===== config.mk =====
export PLATFORM = asap7
export DESIGN_NAME = rob_alloc
export DESIGN_NICKNAME = d
export VERILOG_FILES = /design/src/rtl/rob_alloc.sv
export SDC_FILE = /design/constraint.sdc
export NUM_CORES = 1
export LEC_CHECK = 0
export ABC_AREA = 1
export BUFFER_PORTS_ARGS = -buffer_cell BUFx2_ASAP7_75t_R
export CAP_MARGIN = 0
export CORE_MARGIN = 1
export CORE_UTILIZATION = 49
export CORNER = WC
export CTS_CLUSTER_DIAMETER = 10
export DETAILED_ROUTE_END_ITERATION = 8
export PLACE_DENSITY = 0.82
export SYNTH_ARGS = -nofsm -noshare
export SYNTH_HDL_FRONTEND = slang
export SYNTH_SLANG_ARGS = --single-unit

===== constraint.sdc =====
# times in ps, capacitances in fF
create_clock -name clk -period 2060 [get_ports clk]
set_clock_uncertainty 5 [all_clocks]
set_input_delay 103 -clock clk [delete_from_list [all_inputs] [get_ports clk]]
set_output_delay 103 -clock clk [all_outputs]
set_load 1 [all_outputs]

===== src/rtl/rob_alloc.sv =====
// Dispatch-side ROB allocator: grants up to two ROB entries per cycle, tracks
// occupancy from retire counts and realigns the tail to the head on flush.
module rob_alloc #(
  parameter int ROB_NUM = 64,
  parameter int ROB_SEL = 6
) (
  input  logic               clk,
  input  logic               reset,
  input  logic [1:0]         req_num_i,
  input  logic               stall_i,
  input  logic               flush_i,
  input  logic [1:0]         commit_num_i,
  output logic               alloc_ok_o,
  output logic               dp1_o,
  output logic [ROB_SEL-1:0] dp1_addr_o,
  output logic               dp2_o,
  output logic [ROB_SEL-1:0] dp2_addr_o,
  output logic [ROB_SEL-1:0] dispatch_ptr_o,
  output logic [ROB_SEL-1:0] commit_ptr_o,
  output logic [ROB_SEL:0]   free_cnt_o,
  output logic               full_o,
  output logic               empty_o,
  output logic               error_o
);

  localparam logic [ROB_SEL:0] ROB_NUM_W = (ROB_SEL+1)'(ROB_NUM);

  logic [ROB_SEL-1:0] dispatch_ptr_q, dispatch_ptr_d;
  logic [ROB_SEL-1:0] commit_ptr_q, commit_ptr_d;
  logic [ROB_SEL:0]   used_q, used_d;
  logic               error_q, error_d;

  logic               req_legal;
  logic [ROB_SEL:0]   free_cnt;
  logic [ROB_SEL:0]   granted;
  logic [1:0]         commit_clip;
  logic               commit_over;
  logic [1:0]         commit_eff;

  assign free_cnt  = ROB_NUM_W - used_q;
  assign req_legal = (req_num_i == 2'd1) || (req_num_i == 2'd2);

  // Grant is gated by reset so nothing is offered while the block is held in reset.
  assign alloc_ok_o = reset & !stall_i & !flush_i & req_legal &
                      (free_cnt >= (ROB_SEL+1)'(req_num_i));
  assign dp1_o      = alloc_ok_o;
  assign dp2_o      = alloc_ok_o & (req_num_i == 2'd2);
  assign dp1_addr_o = dispatch_ptr_q;
  assign dp2_addr_o = dispatch_ptr_q + ROB_SEL'(1);
  assign granted    = (ROB_SEL+1)'(dp1_o) + (ROB_SEL+1)'(dp2_o);

  // A retire count of 3 is treated as 2, then limited to what is actually occupied.
  assign commit_clip = (commit_num_i == 2'd3) ? 2'd2 : commit_num_i;
  assign commit_over = (ROB_SEL+1)'(commit_clip) > used_q;
  assign commit_eff  = commit_over ? used_q[1:0] : commit_clip;

  always_comb begin
    commit_ptr_d = commit_ptr_q + ROB_SEL'(commit_eff);
    error_d      = error_q | commit_over | (commit_num_i == 2'd3) | (req_num_i == 2'd3);
    if (flush_i) begin
      dispatch_ptr_d = commit_ptr_q + ROB_SEL'(commit_eff);
      used_d         = '0;
    end else begin
      dispatch_ptr_d = dispatch_ptr_q + granted[ROB_SEL-1:0];
      used_d         = used_q + granted - (ROB_SEL+1)'(commit_eff);
    end
  end

  always_ff @(posedge clk or negedge reset) begin
    if (!reset) begin
      dispatch_ptr_q <= '0;
      commit_ptr_q   <= '0;
      used_q         <= '0;
      error_q        <= 1'b0;
    end else begin
      dispatch_ptr_q <= dispatch_ptr_d;
      commit_ptr_q   <= commit_ptr_d;
      used_q         <= used_d;
      error_q        <= error_d;
    end
  end

  assign dispatch_ptr_o = dispatch_ptr_q;
  assign commit_ptr_o   = commit_ptr_q;
  assign free_cnt_o     = free_cnt;
  // Occupancy, not pointer equality, tells full from empty.
  assign full_o         = (used_q == ROB_NUM_W);
  assign empty_o        = (used_q == '0);
  assign error_o        = error_q;

endmodule


* Word-level counts from Yosys, hierarchy flattened
Cells that the tools add are included.
W data, S select, Z words.
** Cells by class
- Multiplexer cells :: 4
- Reduce and logical (&&, ||, !) cells :: 4
- Equality and inequality tests :: 5
- Add/sub/neg operators :: 7
- Order comparisons :: 2
- Bitwise operators :: 8
** Operator list (number)
- $add A6 B2 Y6 :: 2
- $add A7 B2 Y7 :: 1
- $eq A7 B7 Y1 const B :: 1
- $ge A7 B2 Y1 :: 1
- $gt A2 B7 Y1 :: 1
- $logic_not A7 Y1 :: 1
- $mux W7 :: 1
- $sub A7 B2 Y7 :: 1
- $sub A7 B7 Y7 const A :: 1
- $add A6 B1 Y6 const B :: 1
- $eq A2 B2 Y1 const B :: 3
- $mux W6 :: 1
- $and A1 B1 Y1 :: 5
- $mux W2 :: 2
- $or A1 B1 Y1 :: 3
- $add A1 B1 Y2 :: 1
- $eq A2 B1 Y1 const B :: 1
- $logic_not A1 Y1 :: 2
- $logic_or A1 B1 Y1 :: 1
** Word-level totals
- Word-level logic and storage cells :: 34
- Register bits after elaboration :: 20

* Depth between registers and ports, before layout
Gate-level depths: netlist of run 1.
- Word-level depth :: 10
- Depth in mapped cells :: 18
- Mapped depth without buffers :: 17

* Worst setup path after synthesis of run 1
OpenSTA, ideal clock, no wires.
- Kind :: register to register
- Start :: register used_q[2]
- End :: register used_q[5]
- Slack :: 1334.4 ps
- Arrival :: 686.5 ps
- Period minus slack after synthesis :: 725.6 ps
- Cell stages (with the launch flop) :: 18
- Data required time :: 2021.0 ps
- Setup time :: 34.0 ps
- Path buffers :: 1
- Path through :: DFFASRHQNx1 BUFx4f NAND2x2 NOR2x2 INVx2 OAI21x1 NAND2x1 NAND2x1 OAI21x1 NOR2x1 XOR2x2 NOR2x1 FAx1 INVx1 FAx1 OR2x2 OA21x2 OA21x2
** Between the ends
- Longest elaborated chain between the ends :: 8
** RTL lines
- start, declared :: line 30 : logic [ROB_SEL:0] used_q, used_d;
- start signal, assigned :: line 78 : used_q <= used_d;
- $sub A7 B7 Y7 :: line 40 : assign free_cnt = ROB_NUM_W - used_q;
- $ge A7 B2 Y1 :: line 45 : (free_cnt >= (ROB_SEL+1)'(req_num_i));
- $and A1 B1 Y1 :: line 44 : assign alloc_ok_o = reset & !stall_i & !flush_i & req_legal &
- $and A1 B1 Y1 :: line 47 : assign dp2_o = alloc_ok_o & (req_num_i == 2'd2);
- $add A1 B1 Y2 :: line 50 : assign granted = (ROB_SEL+1)'(dp1_o) + (ROB_SEL+1)'(dp2_o);
- $add A7 B2 Y7 :: line 65 : used_d = used_q + granted - (ROB_SEL+1)'(commit_eff);
- $sub A7 B2 Y7 * :: line 65
- $mux W7 * :: line 60 : if (flush_i) begin
- named net used_d[5] :: line 30
The timed path passes the listed nets; every way through them passes the cells marked *.

* Worst setup path after layout of run 1
Same ends and word-level chain as after synthesis.

==> results.md, run 1 <==
* Status: finished clean
* R2R depth at 16
* Via Count at 1857
* ANT nets after route at 0
* Core area at 53.93 um2
* Cell area after layout at 31.77 um2
* Die X at 9.471 um
* Num rows at 27
* P per Cell Area at 2917 nW/um2
* Residual DRC count at 0
* CP startpoint kind: flip-flop
* Ant. Diodes at 0
* Commonest cells in the synthesized netlist: INVx1, NAND2x1, XOR2x2
* Final core occ at about 59%
* Clock transition at path regs at between 60 and 70 ps
* Syn Inst Count at 220
* Post-Synthesis Cell Area at roughly 27 um2
* Clock sinks at 20
* Endpoints failing hold at 0
* WHS at 35.71 ps
* Filler cells at 299
* All-layer global routing usage at 6.701%
* CP Class: flip-flop to flip-flop
* Period utilisation layout at between 30% and 40%
* RD Place Congestion at 0.5283
* Placed cell count at 321
* Seq cells post-synth at 20
* Layout area overhead at 16.15%
* Post-placement cell area at 31.48 um2
* Post-CTS Setup Inserts at 0
* Share of cells above drive strength 1 at roughly a third
* Final worst slack at 1236 ps
* Iteration-0 DRC Markers at 23
* Vias in the first global route at around 1800
* Clock Tree Buf Depth at 2
* Final critical-path required period at just over 800 ps
* CTS resizes at 0
* Worst Tran Pin Value at ~190 ps
* Post-synth ARST share at between 90% and 100%
* Clock Latency Late Sink at 72 ps
* Post-Synthesis Mean Instance Area at 0.1243 um2
* CTS Buf Count at 3
* CP Capture Type: flip-flop
* Sequential fraction of the synthesis area at 27.72%
* CTS tree: built
* Final Max Slew Viols at 0
* Fmax at 1.214 GHz
* Setup violators final at 0
* CP max FO at 10
* Starting Density at around half
* Slew HR at 40.38%
* Detail Placement HPWL at between 300 and 400 um
* First-pass iteration count of the detailed router at 2
* Hold Path Class: primary input to asynchronous set/reset pin
* Drt total wl at about 460 um
* Max Cap Viol at 0
* Detail Route M4 WL at 38 um
* Cts hold-fix bufs at 0
* Unique masters post-synth at 33
* Dpl ws at 1242 ps
* Critical Path RT at approximately 2100 ps
* Area leader, netlist: DFFASRHQNx1
* Via density at 5.714
* Clk Tree Root Cell: BUFx2
* IO Port Bufs at 44
* Leakage at about 290 nW
* Synth top area cells: DFFASRHQNx1, XOR2x2, OAI21x1, NAND2x1, INVx1
* Nets at approximately 280
* Wl on M2 at between 150 and 200 um
* Avg WL per Cell at 1.418 um
* Synth top area share at 27.72%
* Die height at 9.471 um
* # IOs at 45
* Largest net degree at the start of global routing at 22
* Top_reg_cell synth: DFFASRHQNx1
* Global-route wire length before repair at 780 um
* Setup_tns at 0 ps
* DR WL M3 at roughly 230 um
* RSZ-0062 raised after global routing: no
* Worst Path Arrival at 870 ps
* Final cell count without fillers at 325
* VDD IR max at 0.0006329 V
* Die area at ~90 um2
* Synth Warn # at 1
* Pwr Total at 0.09268 mW
* CTS HTree Levels at 1
* Remaining Overflow, GRT at 0
* Count leader, synth: INVx1
==> flip-flops by register name (all words and copies together) (netlist names) <==
register	count
used_q	7
commit_ptr_o	6
dispatch_ptr_o	6
error_o	1
==> power breakdown <==
part	internal, mW	switching, mW
registers	0.0151	0.00651
logic	0.0325	0.0338
clock network	0.00135	0.00304
total	0.0490	0.0434
==> area by class of cell <==
cell class                      instances  area, um2  area share, %
Timing Repair Buffer                   44      3.208          10.10
Sequential cell                        20      7.582          23.86
Clock inverter                          1    0.07290         0.2295
Multi-Input combinational cell        139      16.27          51.22
Inverter                               44      1.968          6.196
Tap cell                               54      1.575          4.956
Tie cell                               20     0.8748          2.754
Clock buffer                            3     0.2187         0.6884
==> critical path, cell delays in order (launching register included) <==
cell and delay (ps):
DFFASRHQNx1 175, NAND2x2 64, NOR2x2 35, INVx2 20, OAI21x1 21, NAND2x1 31, NAND2x1 21, OAI21x1 30
NOR2x1 32, XOR2x2 63, NOR2x1 24, FAx1 61, INVx1 45, FAx1 51, OR2x2 53, OA21x2 37
OA21x2 33
==> layer usage <==
layer  share of wire (%)  global-route usage (%)  vias to the layer above
M1                     -                       -                      734
M2                    35                   13.95                      998
M3                    51                   14.19                       89
M4                   8.2                   1.989                       36
M5                   5.6                   2.320                        0
M6                     0                       0                        0
M7                     0                       0                        -
==> cell families after synthesis <==
kind of cell	count (synthesis)	synth area share, %
flops	20	27.72
simple gates	74	27.93
xor+xnor	23	13.54
compound gates	38	15.30
other cells	1	0.1599
fa+ha+maj	4	2.719
buf+inv	60	12.63
==> final timing paths <==
check	startpoint	to	slack (ps)
max	used_q[2]	used_q[5]	1236
min	reset	commit_ptr_o[1]	36
max reg2reg	used_q[2]	used_q[5]	1236
min reg2reg	dispatch_ptr_o[5]	dispatch_ptr_o[5]	106
max in group asynchronous	reset	used_q[2]	1974
min in group clk	flush_i	dispatch_ptr_o[5]	69
==> cells in the final DEF (no fill, tap or decap), types with 2 or more instances in the layout <==
master | Yosys | layout
AO22x1 | 2 | 2
AND2x4 | 2 | 2
INVx2 | 3 | 3
INVx1 | 41 | 41
AOI21x1 | 8 | 8
AND2x2 | 5 | 5
NOR2x2 | 4 | 4
FAx1 | 3 | 3
DFFASRHQNx1 | 20 | 20
AND3x1 | 8 | 8
OAI21x1 | 16 | 16
OA21x2 | 3 | 3
NAND2x2 | 4 | 4
NAND3x1 | 5 | 5
NAND2x1 | 21 | 21
AO21x1 | 8 | 8
TIEHIx1 | 1 | 20
NOR2x1 | 20 | 20
BUFx2 | 12 | 47
XOR2x2 | 21 | 21
Note: power is estimated with default switching activity, not from simulation.
==> run 2, diff against run 1 <==
- PLACE_DENSITY: 0.82 -> 0.85
- clock period: 2060 -> 740 ps (I/O delays scaled with it)
==> run 2 against run 1 <==
  * Flip-flop and latch count stayed put
  * Via count increased by 5.2%
  * Critical path depth is the same
  * Cell count increased by 5.5%
  * Combinational power rose to 3.1 times the previous value
  * Clock power increased to 3.3 times the previous value
==> results.md, run 2 (same netlist as run 1, synthesis figures left out) <==
* Most frequent cells in the layout: BUFx2, INVx1, XOR2x2, NAND2x1
* Worst Path Arrival at 757 ps (-113 ps)
* Max FFs per register at 7 (unchanged)
* ANT nets after route at 0 (unchanged)
* CP Capture Type: flip-flop
* Worst Tran Pin Value at 135.1 ps (-55.72 ps)
* Core area at 53.93 um2 (unchanged)
* Period utilisation layout at 96.25% (+56 points)
* Max Cap Viol at 0 (unchanged)
* Endpoints failing hold at 0 (unchanged)
* Die area at 89.70 um2 (unchanged)
* Placed cell count at 332 (+3.4%)
* Num rows at 27 (unchanged)
* Clock Latency Late Sink at 69 ps (-3 ps)
* Share of cells above drive strength 1 at 39.10% (+4.4 points)
* Filler cells at 286 (-4.3%)
* Final critical-path required period at 712.3 ps (-111.3 ps)
* Die height at 9.471 um (unchanged)
* CTS Buf Count at 3 (unchanged)
* Die X at 9.471 um (unchanged)
* Hold Path Class: primary input to flip-flop
* Final Max Slew Viols at 0 (unchanged)
* WHS at 16.96 ps (-18.75 ps)
* Clock sinks at 20 (unchanged)
* Global-route wire length before repair at 795 um (+1.9%)
* CP max FO at 7 (-3)
* Reg-to-Reg Start: used_q[1]
* Leakage at 314.1 nW (+9.3%)
* Starting Density at 50.72% (unchanged)
* Pwr Total at 0.2718 mW (+190%)
* CTS tree: built
* DR WL M3 at 243 um (+3.8%)
* Iteration-0 DRC Markers at 45 (+96%)
* All-layer global routing usage at 6.784% (+0.082 points)
* Most common cell after layout, fill and taps aside: BUFx2
* Setup violators final at 0 (unchanged)
* Vias in the first global route at 1830 (+1.5%)
* Clk Tree Root Cell: BUFx2
* Avg WL per Cell at 1.373 um (-3.2%)
* CP Class: flip-flop to flip-flop
* Fmax at 1.404 GHz (+16%)
* Final core occ at 61.94% (+3.0 points)
* Remaining Overflow, GRT at 0 (unchanged)
* # IOs at 45 (unchanged)
* CTS HTree Levels at 1 (unchanged)
* Drt total wl at 471 um (+2.2%)
* CP startpoint: used_q[1]
* Nets at 301 (+6.4%)
* Hold_sp: flush_i
* Clock Tree Buf Depth at 2 (unchanged)
* P per Cell Area at 8137 nW/um2 (+180%)
* Final worst slack at 27.73 ps (-1209 ps)
* Layout area overhead at 22.12%
* Via density at 5.697 (-0.30%)
* Critical Path RT at 784 ps (-1322 ps)
* Detail Placement HPWL at 398.6 um (+3.1%)
* VDD IR max at 0.002016 V (+220%)
* Ant. Diodes at 0 (unchanged)
* Dpl ws at -4.063 ps (-1246 ps)
* Largest net degree at the start of global routing at 21 (-4.5%)
* Detail Route M4 WL at 44 um (+16%)
* Largest reg by FF count: used_q
* First-pass iteration count of the detailed router at 3 (+1)
* Clock transition at path regs at 54 ps (-7 ps)
* RD Place Congestion at 0.5389 (+2.0%)
* Wl on M2 at 159 um (-1.2%)
* Via Count at 1954 (+5.2%)
* IO Port Bufs at 44 (unchanged)
* CP startpoint kind: flip-flop
* Status: finished clean
* Slew HR at 57.79% (+17 points)
* Final cell count without fillers at 343 (+5.5%)
* Residual DRC count at 0 (unchanged)
[run 2: repair_timing]
| item | in CTS | in global routing |
|---|---|---|
| setup buffers | 1 | 5 |
| pin swaps | 0 | 2 |
| hold endpoints to repair | 11 | 0 |
| hold buffers | 1 | 0 |
| setup endpoints to repair | 1 | 1 |
| gates resized for setup | 1 | 4 |
[run 2: through the flow]
stage / setup TNS [ps] / area [um2]
final: 0 / 33.40
after global routing: -2.020 / 33.40
after CTS: 0 / 32.85
after detailed placement: -4.063 / 32.29
after global placement: 0 / 32.29
after floorplan: 0 / 28.18
[run 2: path summary, 6_finish.rpt]
kind	end	slack (ps)	cells after the start
worst min-delay path	used_q[4]	17	4
worst max register to register	used_q[5]	28	16
worst min register to register	dispatch_ptr_o[5]	106	2
max in group asynchronous	used_q[6]	669	3
worst max-delay path	used_q[5]	28	16
min in group asynchronous	error_o	18	3
[run 2: metal layers]
layer	share of wire (%)	global-route usage, %	vias to the layer above
M7	0	0	-
M6	0	0	0
M5	4.9	2.078	0
M4	9.3	1.989	33
M3	52	14.09	109
M2	34	14.71	1042
M1	-	-	770
[run 2: cell type report]
cell class | count | area (um2) | share of cell area (%)
Clock buffer | 4 | 0.3937 | 1.179
Inverter | 44 | 1.968 | 5.893
Multi-Input combinational cell | 139 | 16.33 | 48.89
Sequential cell | 20 | 7.582 | 22.70
Tap cell | 54 | 1.575 | 4.714
Tie cell | 20 | 0.8748 | 2.619
Timing Repair Buffer | 62 | 4.680 | 14.01
[run 2: worst max-delay path: stages, from the launching register on]
cell and delay [ps]:
DFFASRHQNx1 121, BUFx6f 46, XOR2x2 49, NAND2x1 22, NAND2x1 18, NOR2x1 17, NAND2x1 17, OAI21x1 30
NOR2x1 30, XOR2x2 67, NOR2x2 22, FAx1 44, INVx1 37, FAx1 49, OR2x2 48, OA21x2 36
OA21x2 32
[run 2: report_power, final]
group	leakage [nW]	switching [mW]	internal, mW
sequential	47.6	0.0116	0.0421
clock	6.13	0.00766	0.00682
combinational	260	0.104	0.0994
==> run 3, diff against run 2 <==
- CORE_UTILIZATION: 49 -> 40
- PLACE_DENSITY: 0.85 -> 0.73
==> run 3 against run 2 <==
  * Die area grew 18%
  * Maximum frequency shrank 0.73%
  * Setup slack lost 5.2 ps
  * Clock power shrank 17%
  * Global-route usage shrank 0.83 points
  * Critical path type unchanged
  * Largest power group unchanged
  * Non-clock buffer count grew 3
  * Register-to-register slack lost 5 ps
  * Combinational power is essentially flat
  * Clock-buffer cell count shrank 1
  * First-iteration DRC count shrank 49%
  * Sequential power is essentially flat
==> results.md, run 3 (same netlist as run 1, synthesis figures left out) <==
* Critical Path RT at 785 ps (about the same)
* Clk Tree Root Cell: BUFx2
* Via density at 5.534 (-2.9%)
* CTS HTree Levels at 1 (unchanged)
* Clock Tree Buf Depth at 2 (unchanged)
* Endpoints failing hold at 0 (unchanged)
* Detail Placement HPWL at 434.6 um (+9.0%)
* CP max FO at 4 (-3)
* Clock sinks at 20 (unchanged)
* Most frequent cells in the layout: BUFx2, INVx1, XOR2x2, NAND2x1
* Setup violators final at 0 (unchanged)
* Final critical-path required period at 717.5 ps (+5.234 ps)
* Slew HR at 57.12% (-0.67 points)
* Nets at 304 (+1.0%)
* Avg WL per Cell at 1.455 um (+5.9%)
* Die X at 10.27 um (+8.4%)
* Ant. Diodes at 0 (unchanged)
* Register area at 7.582 um2 (unchanged)
* All-layer global routing usage at 5.954% (-0.83 points)
* Share of cells above drive strength 1 at 39.73% (+0.63 points)
* Hold Path Class: primary input to asynchronous set/reset pin
* Largest reg by FF count: used_q
* Clock Latency Late Sink at 72 ps (+3 ps)
* Vias in the first global route at 1834 (+0.22%)
* CTS tree: built
* P per Cell Area at 8054 nW/um2 (-1.0%)
* Multi-input gate area at 16.33 um2 (unchanged)
* First-pass iteration count of the detailed router at 2 (-1)
* Layout area overhead at 22.76%
* Num rows at 30 (+11%)
* Remaining Overflow, GRT at 0 (unchanged)
* Largest net degree at the start of global routing at 21 (unchanged)
* Status: finished clean
* Max FFs per register at 7 (unchanged)
* Worst Tran Pin Value at 137.2 ps (+2.154 ps)
* # IOs at 45 (unchanged)
* Iteration-0 DRC Markers at 23 (-49%)
* Clock transition at path regs at 61 ps (+7 ps)
* Final cell count without fillers at 352 (+2.6%)
* Starting Density at 41.14% (-9.6 points)
* Global-route wire length before repair at 827 um (+4.0%)
* Leakage at 311.5 nW (-0.81%)
* Die area at 105.5 um2 (+18%)
* CP Class: flip-flop to flip-flop
* Die height at 10.27 um (+8.4%)
* VDD IR max at 0.001788 V (-11%)
* Via Count at 1948 (-0.31%)
* Fmax at 1.394 GHz (-0.73%)
* Most common cell after layout, fill and taps aside: BUFx2
* RD Place Congestion at 0.5326 (-1.2%)
* IO Port Bufs at 44 (unchanged)
* CP startpoint kind: flip-flop
* Drt total wl at 512 um (+8.7%)
* Filler cells at 387 (+35%)
* Worst Path Arrival at 762 ps (+6 ps)
* Residual DRC count at 0 (unchanged)
* Max Cap Viol at 0 (unchanged)
* Core area at 66.48 um2 (+23%)
* Period utilisation layout at 96.96% (+0.71 points)
* CTS Buf Count at 3 (unchanged)
* CP Capture Type: flip-flop
* WHS at 16.70 ps (-0.2604 ps)
* ANT nets after route at 0 (unchanged)
* Placed cell count at 341 (+2.7%)
* Final Max Slew Viols at 0 (unchanged)
==> run 3: cell count changes in the layout (fill, tap and decap cells not counted), sizes merged <==
| cell | delta |
|---|---|
| BUF | +2 |
| INV | +1 |
==> run 3: final cells by class <==
| cell class | count | area share [%] |
|---|---|---|
| Multi-Input combinational cell | 139 | 48.63 |
| Sequential cell | 20 | 22.58 |
| Timing Repair Buffer | 65 | 14.24 |
| Inverter | 44 | 5.862 |
| Tap cell | 60 | 5.211 |
| Tie cell | 20 | 2.605 |
| Clock buffer | 3 | 0.6513 |
| Clock inverter | 1 | 0.2171 |
==> run 3: layer usage <==
layer  up-vias  track usage, %  wire length (um)
M1         776               -                 -
M2        1050           13.07               199
M3          89           12.31               260
M4          33           1.534                31
M5           0           1.947                21
M6           0               0                 0
M7           -               0                 0
==> run 3: worst paths after layout <==
check                                start           endpoint  slack, ps  depth (start not counted)
max                              used_q[0]          used_q[5]         22                         17
min                                  reset    commit_ptr_o[4]         17                          3
max reg2reg                      used_q[0]          used_q[5]         22                         17
min reg2reg                commit_ptr_o[3]    commit_ptr_o[4]        106                          3
max in group asynchronous            reset          used_q[0]        672                          3
min in group clk                   flush_i  dispatch_ptr_o[5]         26                          3
==> run 3: per-stage QoR <==
step           setup TNS, ps  power (mW)  area (um2)  utilization [%]  setup WS [ps]
3_5_place_dp          -6.477      0.2538       32.69            49.17         -6.477
2_1_floorplan              0      0.2154       28.18                -          14.45
5_1_grt              -0.5957      0.2832       33.58            50.50        -0.5957
6_report                   0      0.2704       33.58            50.50          22.49
4_1_cts                    0      0.2691       33.30            50.09          6.340
3_3_place_gp               0      0.2518       32.69            49.17          7.931
==> run 3: timing repair <==
action	in CTS	in global routing
setup buffers	3	3
pin swaps	1	2
endpoints found under the hold margin	20	0
gates resized for setup	1	1
hold buffers	1	0
setup endpoints to repair	1	1
==> run 3: power breakdown <==
group / switching, mW / internal (mW)
sequential: 0.0115 / 0.0421
combinational: 0.105 / 0.0998
clock: 0.00832 / 0.00375
total: 0.124 / 0.146
==> run 3: worst max-delay path, stage by stage, from the launching register on <==
cell and delay (ps):
DFFASRHQNx1 127, BUFx3 51, XOR2x2 60, NAND2x1 17, NAND2x1 22, NOR2x1 19, NAND2x1 22, OAI21x1 25
NOR2x1 29, XOR2x2 53, NOR2x2 23, FAx1 34, INVx1 33, FAx1 37, OR2x2 46, OA21x2 40
AOI21x1 18, OA21x2 36
